`config.mk`:
```
export PLATFORM = asap7
export DESIGN_NAME = i2s_tx_serializer
export DESIGN_NICKNAME = d
export VERILOG_FILES = /design/src/rtl/i2s_tx_serializer.sv
export SDC_FILE = /design/constraint.sdc
export NUM_CORES = 1
export LEC_CHECK = 0
export BUFFER_PORTS_ARGS = -buffer_cell BUFx2_ASAP7_75t_R
export CAP_MARGIN = 20
export CELL_PAD_IN_SITES_DETAIL_PLACEMENT = 0
export CELL_PAD_IN_SITES_GLOBAL_PLACEMENT = 1
export CORE_MARGIN = 0.5
export CORE_UTILIZATION = 44
export CORNER = BC
export CTS_CLUSTER_SIZE = 14
export DETAILED_ROUTE_END_ITERATION = 10
export GPL_TIMING_DRIVEN = 0
export PLACE_DENSITY_LB_ADDON = 0.1
export SYNTH_ARGS = -nofsm -noshare
export SYNTH_HDL_FRONTEND = slang
export SYNTH_SLANG_ARGS = --single-unit
```
`constraint.sdc`:
```
# times in ps, capacitances in fF
create_clock -name clk -period 280 [get_ports clk]
set_clock_uncertainty 10 [all_clocks]
set_input_delay 14 -clock clk [delete_from_list [all_inputs] [get_ports clk]]
set_output_delay 14 -clock clk [all_outputs]
set_load 2 [all_outputs]
```
`src/rtl/i2s_tx_serializer.sv`:
```
// I2S transmit serializer: buffers mono samples in a small FIFO and plays each
// one as a 64-BCLK frame, with the same truncated word in the left and right
// 32-bit slots. Data is MSB first with the standard one-BCLK delay after an
// LRCLK edge. Bit clock, word select and data all come from flops.
module i2s_tx_serializer #(
  parameter int DATA_WIDTH = 32,
  parameter int OUT_WIDTH  = 24,
  parameter int BCLK_DIV   = 8,
  parameter int FIFO_DEPTH = 4
) (
  input  logic                          clk,
  input  logic                          reset,
  input  logic                          sample_valid,
  input  logic signed [DATA_WIDTH-1:0]  sample_in,
  output logic                          bclk,
  output logic                          lrclk,
  output logic                          sdata,
  output logic [$clog2(FIFO_DEPTH):0]   fifo_level,
  output logic                          overflow,
  output logic                          underrun
);

  localparam int DIV_W = $clog2(BCLK_DIV);
  localparam int PTR_W = $clog2(FIFO_DEPTH);
  localparam int LVL_W = PTR_W + 1;
  // Zero bits below the word inside a 32-bit slot vector.
  localparam int PAD   = 31 - OUT_WIDTH;

  localparam logic [DIV_W-1:0] DIV_LAST = DIV_W'(BCLK_DIV - 1);
  localparam logic [DIV_W-1:0] DIV_HALF = DIV_W'(BCLK_DIV / 2);
  localparam logic [LVL_W-1:0] LVL_FULL = LVL_W'(FIFO_DEPTH);

  // ---------------------------------------------------------------------------
  // State
  // ---------------------------------------------------------------------------
  logic [DIV_W-1:0]     div_cnt_q, div_cnt_d;
  logic [5:0]           bit_cnt_q, bit_cnt_d;
  logic                 bclk_q,    bclk_d;
  logic                 lrclk_q,   lrclk_d;
  logic                 sdata_q,   sdata_d;
  logic [OUT_WIDTH-1:0] word_q,    word_d;

  logic [OUT_WIDTH-1:0] fifo_mem [FIFO_DEPTH];
  logic [PTR_W-1:0]     wr_ptr_q,  wr_ptr_d;
  logic [PTR_W-1:0]     rd_ptr_q,  rd_ptr_d;
  logic [LVL_W-1:0]     level_q,   level_d;

  // ---------------------------------------------------------------------------
  // Control decode
  // ---------------------------------------------------------------------------
  logic                 bit_tick;
  logic                 frame_end;
  logic                 fifo_empty;
  logic                 fifo_full;
  logic                 do_pop;
  logic                 do_push;
  logic [OUT_WIDTH-1:0] push_word;
  logic [31:0]          slot_bits;
  logic [4:0]           slot_pos;

  assign bit_tick   = (div_cnt_q == DIV_LAST);
  // The 63 -> 0 advance is where a new frame begins and the FIFO is read.
  assign frame_end  = bit_tick && (bit_cnt_q == 6'd63);
  assign fifo_empty = (level_q == '0);
  assign fifo_full  = (level_q == LVL_FULL);
  assign do_pop     = frame_end && !fifo_empty;
  // A pop in the same cycle frees the slot a push into a full FIFO needs.
  assign do_push    = sample_valid && (!fifo_full || do_pop);
  // Truncate to the transmitted width on entry; only these bits are ever sent.
  assign push_word  = sample_in[DATA_WIDTH-1 -: OUT_WIDTH];

  // Event pulses are reported in the cycle the event happens; reset masks
  // them because it discards whatever state produced them.
  assign overflow   = !reset && sample_valid && !do_push;
  assign underrun   = !reset && frame_end && fifo_empty;

  // The LSBs below the transmitted width are intentionally dropped.
  generate
    if (DATA_WIDTH > OUT_WIDTH) begin : g_lsb_sink
      logic unused_lsbs;
      assign unused_lsbs = ^sample_in[DATA_WIDTH-OUT_WIDTH-1:0];
    end
  endgenerate

  // ---------------------------------------------------------------------------
  // Next-state logic: divider, bit counter, word latch and the serial bit.
  // ---------------------------------------------------------------------------
  // NOTE: every always_comb output gets a default first so no path can infer a latch.
  always_comb begin
    div_cnt_d = div_cnt_q + DIV_W'(1);
    bit_cnt_d = bit_cnt_q;
    word_d    = word_q;

    if (bit_tick) begin
      div_cnt_d = '0;
      bit_cnt_d = bit_cnt_q + 6'd1;
    end

    // The word is chosen once per frame; an empty FIFO yields a silent frame.
    if (frame_end) begin
      word_d = do_pop ? fifo_mem[rd_ptr_q] : '0;
    end

    bclk_d  = (div_cnt_d >= DIV_HALF);
    lrclk_d = bit_cnt_d[5];
  end

  // Serial bit for the upcoming slot position: slot bit s sits at position
  // 31-s of a 32-bit vector holding {0, word, padding zeros}, which gives the
  // one-BCLK MSB delay and zero padding without a range check.
  always_comb begin
    slot_pos  = bit_cnt_d[4:0];
    slot_bits = 32'(word_d) << PAD;
    sdata_d   = slot_bits[5'd31 - slot_pos];
  end

  // FIFO pointer and occupancy bookkeeping.
  always_comb begin
    wr_ptr_d = wr_ptr_q;
    rd_ptr_d = rd_ptr_q;
    if (do_push) wr_ptr_d = wr_ptr_q + PTR_W'(1);
    if (do_pop)  rd_ptr_d = rd_ptr_q + PTR_W'(1);
    level_d = level_q + LVL_W'(do_push) - LVL_W'(do_pop);
  end

  // ---------------------------------------------------------------------------
  // Registers
  // ---------------------------------------------------------------------------
  // Timing and output registers; reset aborts any frame in progress and
  // restarts at bit 63 so the first tick after release begins a frame.
  // NOTE: sequential state uses non-blocking assignments so every flop samples pre-edge values.
  always_ff @(posedge clk) begin
    if (reset) begin
      div_cnt_q <= '0;
      bit_cnt_q <= 6'd63;
      bclk_q    <= 1'b0;
      lrclk_q   <= 1'b0;
      sdata_q   <= 1'b0;
      word_q    <= '0;
      wr_ptr_q  <= '0;
      rd_ptr_q  <= '0;
      level_q   <= '0;
    end else begin
      div_cnt_q <= div_cnt_d;
      bit_cnt_q <= bit_cnt_d;
      bclk_q    <= bclk_d;
      lrclk_q   <= lrclk_d;
      sdata_q   <= sdata_d;
      word_q    <= word_d;
      wr_ptr_q  <= wr_ptr_d;
      rd_ptr_q  <= rd_ptr_d;
      level_q   <= level_d;
    end
  end

  // Sample storage write port.
  // NOTE: the storage array is not reset; emptiness is tracked by the level and pointers alone.
  always_ff @(posedge clk) begin
    if (!reset && do_push) begin
      fifo_mem[wr_ptr_q] <= push_word;
    end
  end

  assign bclk       = bclk_q;
  assign lrclk      = lrclk_q;
  assign sdata      = sdata_q;
  assign fifo_level = level_q;

endmodule

```
Word level (Yosys, flattened, before mapping)
Memories as Yosys holds them, arrays and structs flattened. A register that Yosys moved wholly into a read port is not among the register bits. Cells that the tools add are included.

Flip-flop bits (word level): 43. Bits in writable memories: 96. Output and inout bits: 8. Logic and storage cells: 46. Memories kept: 1.

Memory list: fifo_mem (depth 4, width 24, rd ports 1, clocked after memory_dff 1, wr ports 1, line 43) `logic [OUT_WIDTH-1:0] fifo_mem [FIFO_DEPTH];`.

Add/subtract/negate cells: 7. Magnitude comparators: 2. Eq/ne operators: 3. Multiplexer cells: 10. Reduce and logical (&&, ||, !) cells: 14.

Operators by type and width (number): 24-bit 2-to-1 mux (2); 1-bit logical AND (8); 6-bit by 1-bit adder with 6-bit output, second input constant (1); 3-bit equality test, second input constant (2); 6-bit equality test, second input constant (1); 5-bit by 6-bit < comparator with 1-bit output, second input constant (1); 6-bit 2-to-1 mux (1); 1-bit binary-select mux with 5-bit select (1); 5-bit subtractor, first input constant (1); 2-bit by 1-bit adder with 2-bit output, second input constant (2); 1-bit zero test (4); 2-bit 2-to-1 mux (2); 3-bit by 1-bit adder with 3-bit output (1); 3-bit by 1-bit adder with 3-bit output, second input constant (1); 3-bit greater-or-equal comparator, second input constant (1); 3-bit zero test (1); 1-bit 2-to-1 mux (3); 3-bit 2-to-1 mux (1); 3-bit by 1-bit subtractor with 3-bit output (1); 1-bit logical OR (1).

Longest topological paths before layout
Depth after elaboration: 8. Gate-level depth with buffers: 12.

Worst setup path after synthesis
Ideal clock, no wire load.

Kind: flip-flop to flip-flop. Start point: reg div_cnt_q[0]. End point: reg level_q[2] (netlist: fifo_level[2]). Library setup time: 15.0 ps. Arrival: 293.1 ps. Path slack: -38.1 ps. Cell stages (with the launch flop): 13. Path buffers: 3. Period minus slack after synthesis: 318.1 ps. Cell sequence: DFFHQNx1 -> OR5x1 -> BUFx3 -> OR5x1 -> BUFx6f -> BUFx2 -> NOR2x1 -> AO21x1 -> NAND2x1 -> FAx1 -> XNOR2x2 -> XNOR2x2 -> AND2x2.

Word-level cells in the longest chain between the ends: 7.

RTL lines: start: declaration (line 36) `logic [DIV_W-1:0] div_cnt_q, div_cnt_d;`; start signal: assignment (line 144) `div_cnt_q <= div_cnt_d;`; 3-bit equality test * (line 61) `assign bit_tick = (div_cnt_q == DIV_LAST);`; 1-bit logical AND * (line 63) `assign frame_end = bit_tick && (bit_cnt_q == 6'd63);`; 1-bit logical AND * (line 66) `assign do_pop = frame_end && !fifo_empty;`; 1-bit logical OR (line 68) `assign do_push = sample_valid && (!fifo_full || do_pop);`; 1-bit logical AND (line 68); 3-bit by 1-bit adder with 3-bit output (line 123) `level_d = level_q + LVL_W'(do_push) - LVL_W'(do_pop);`; 3-bit by 1-bit subtractor with 3-bit output * (line 123); end signal: assignment (line 152) `level_q <= level_d;`; end: declaration (line 46) `logic [LVL_W-1:0] level_q, level_d;`.

Every way passes the cells marked *; elsewhere a longest branch is shown, timed or not. A chain may end at the register's enable or synchronous reset.

Worst setup path in the final report
Start point: reg div_cnt_q[2]. End point: reg sdata_q (netlist: sdata).

Word-level cells in the longest chain between the ends: 7.

RTL lines: 3-bit equality test * (line 61); branches (longest 4 deep; another with 5-bit subtractor); 1-bit binary-select mux with 5-bit select * (line 114) `sdata_d = slot_bits[5'd31 - slot_pos];`; 1-bit 2-to-1 mux (implied by the code) * (line 114); end signal: assignment (line 148) `sdata_q <= sdata_d;`; end: declaration (line 40) `logic sdata_q, sdata_d;`.

Mark *: on every way between the ends. The select of a mux whose other input is x is not followed.

==> summary.txt <==
CTS Buf Count: 17
First-pass detailed-route iteration total: 4
Slowest CP cell: OR5x1
ANT nets after route: 0
Share of cells above drive strength 1: 42.42%
Seq/Total Area, Yosys: 43.11%
Vias per cell: 6.631
Synth top area share: 43.11%
Post-placement cell area: 100.5 sq um
H-tree levels: 4
Async set-reset flop share out of synthesis: 0%
Die width: 15.67 microns
Syn. warnings: 1
Critical Path End Type: flop
Failing checks: negative setup slack
Clk root buf: BUFx4
GRT Total Usage: 10.62%
CP bufs+invs: 2
Nets: 900
Port buffer count: 34
Cell taking the most area after synthesis: DFFHQNx1
Worst-margin pin slew: 57.54 ps
Worst slew margin relative to its limit: 82.02%
PD cells: 27600 nW/um^2
Period utilization: 105.4%
CP Cell Sequence: OR5x1 -> OR5x1 -> BUFx6f -> BUFx6f -> AO21x1 -> OA211x2 -> AO21x1 -> AOI22x1 -> AND5x1 -> OR3x2
Final Hold Fails: 0
Run status: finished with violations
M3 Wirelength: 1.039 mm
Vias in the first global route: 6175
TritonCTS sink count: 140
Worst-path maximum fanout: 6
Floorplan core area: 212.6 sq um
Largest net degree at the start of global routing: 17
Post-route setup TNS: -27.72 ps
Area Overhead vs Synth: 23.06%
Crit-path leading delay family: simple AND/OR/NAND/NOR gates
Post-Synthesis Cell Area: 94.70 sq um
CTS tree: built
CP Launch Type: flop
Syn nets: 731
DPL Wire Length: 1.383 mm
Initial core utilization: 44.55%
Lkg Pwr: 75.97 nW
Maximum root-to-sink buffer count: 2
Worst Path Arrival: 338 ps
Peak VDD IR: 6801 uV
Full die area: 245.5 sq um
Critical path class: reg -> reg
Syn avg cell area: 0.1363 sq um
Final worst slack: -15.12 ps
I/O Pins: 43
Final Critical Period: 295.1 ps
CP Data Required Time: 323 ps
Wl on M2: 882 microns
Final Max Slew Viols: 0
Via count: 6532
Synth cell types: 31
RSZ-0062 raised after global routing: true
Layout Cell Area excl Fill: 116.5 sq um
Wire length per cell: 2.099 microns
Placer Congestion: 0.5633
Final setup violation count: 2
Total gr overflow: 0
M4 Routed Length: 118 microns
Most used flip-flop cell after synthesis: DFFHQNx1
Slowest stage delay, CP: 45 ps
Synth Register Bits: 140
Max-cap violations: 0
Ant. Diodes: 0
Fmax: 3388 MHz
Clock transition at path regs: 13 ps
Final WL: 2.068 mm
Top-count cell post-synth: DFFHQNx1
# rows: 54
Leading post-synthesis cells by instance count: 140 x DFFHQNx1, 137 x NOR2x1, 118 x AO21x1
Initial DRC Count: 126
Clock latency on the worst-skew pair: 62 ps
Post-Synthesis Cells: 695
Top sig layer: M5
Die Height: 15.67 microns
Hold WC Path Type: in -> reg
Drc violations: 0
Post-place setup slack: -45.75 ps
Global-route wire length before repair: 3.199 mm
Synth area leaders: DFFHQNx1 43%, NOR2x1 13%, AO21x1 11%, AO211x2 5.9%, OA211x2 4.4%
==> final timing paths <==
check	slack (ps)	endpoint	start	depth (start not counted)
worst max-delay path	-15	sdata$_SDFF_PP0_	div_cnt_q[2]$_SDFF_PP0_	10
worst min-delay path	6	fifo_mem[0][13]$_DFFE_PP_	sample_in[21]	6
worst max register to register	-15	sdata$_SDFF_PP0_	div_cnt_q[2]$_SDFF_PP0_	10
worst min register to register	34	word_q[8]$_SDFF_PP0_	word_q[8]$_SDFF_PP0_	2
==> registers in the layout (all words and copies together), names as in the netlist, named ones only <==
register,flops
bit_cnt_q,6
div_cnt_q,3
fifo_level,3
fifo_mem,96
lrclk,1
rd_ptr_q,2
sdata,1
word_q,24
wr_ptr_q,2
==> metal layers <==
metal / vias to the layer above / GRT usage, %
M6: 0 / 0
M4: 38 / 1.982
M3: 246 / 22.04
M1: 2676 / -
M7: - / 0
M5: 0 / 2.206
M2: 3572 / 25.21
==> report_power, final <==
group | internal [mW] | switching [mW] | leakage, nW
clock | 0.601 | 0.315 | 5.93
sequential | 1.24 | 0.201 | 21.3
combinational | 0.536 | 0.327 | 48.8
total | 2.37 | 0.842 | 76.0
==> worst reg2reg max path, stage delays in order, from the launching register on <==
cell      delay [ps]
DFFHQNx1          38
OR5x1             45
OR5x1             38
BUFx6f            17
BUFx6f            19
AO21x1            21
OA211x2           28
AO21x1            18
AOI22x1           10
AND5x1            28
OR3x2             14
==> placed cells by master, fill, tap and decap left out, types with 4 or more instances in the layout <==
master and count:
OR2x2 6, OAI21x1 6, OA21x2 14, NOR2x1 136, NAND2x1 30, OA22x2 12, AO21x1 118, BUFx12f 4
AO211x2 24, BUFx4f 12, BUFx10 16, DFFHQNx1 140, INVx1 40, XNOR2x2 8, BUFx3 18, BUFx2 164
OA211x2 36, AND3x1 9, AND2x2 34, AOI211x1 4, BUFx6f 7, OR3x1 10, XOR2x2 4
==> cell families after synthesis <==
group | share of synthesized area [%]
adders and majority gates | 0.2156
and+or+nand+nor | 21.86
DFF | 43.11
xor gates and xnor gates | 2.032
AOI/OAI and AO/OA | 26.64
buffers and inverters | 6.143
==> what timing repair did <==
item | 4_1_cts | 5_1_grt
hold buffers | 103 | 0
resized for setup | 18 | 14
endpoints found under the hold margin | 112 | 0
pin swaps | 10 | 5
setup buffers | 10 | 4
setup endpoints to repair | 92 | 84
==> stage by stage <==
stage | hold slack, ps | power [mW] | std cells | util, %
2_1_floorplan | 7.044 | 2.184 | 695 | -
3_3_place_gp | 23.04 | 2.270 | 837 | 47.26
3_5_place_dp | 23.24 | 2.276 | 837 | 47.26
4_1_cts | 0.04682 | 3.219 | 982 | 54.44
5_1_grt | 3.699 | 3.302 | 985 | 54.82
6_report | 5.750 | 3.216 | 985 | 54.82
==> cell type report <==
cell class / count / area (sq um)
buffer: 49 / 5.132
fill: 1152 / 96.04
inverter: 40 / 1.750
sequential: 140 / 40.82
clock buffer: 28 / 5.963
clock inverter: 4 / 0.3208
timing repair buffer: 151 / 11.28
multi-input combinational: 465 / 48.11
tap: 108 / 3.149
No activity file was read; power rests on OpenSTA's default activity.
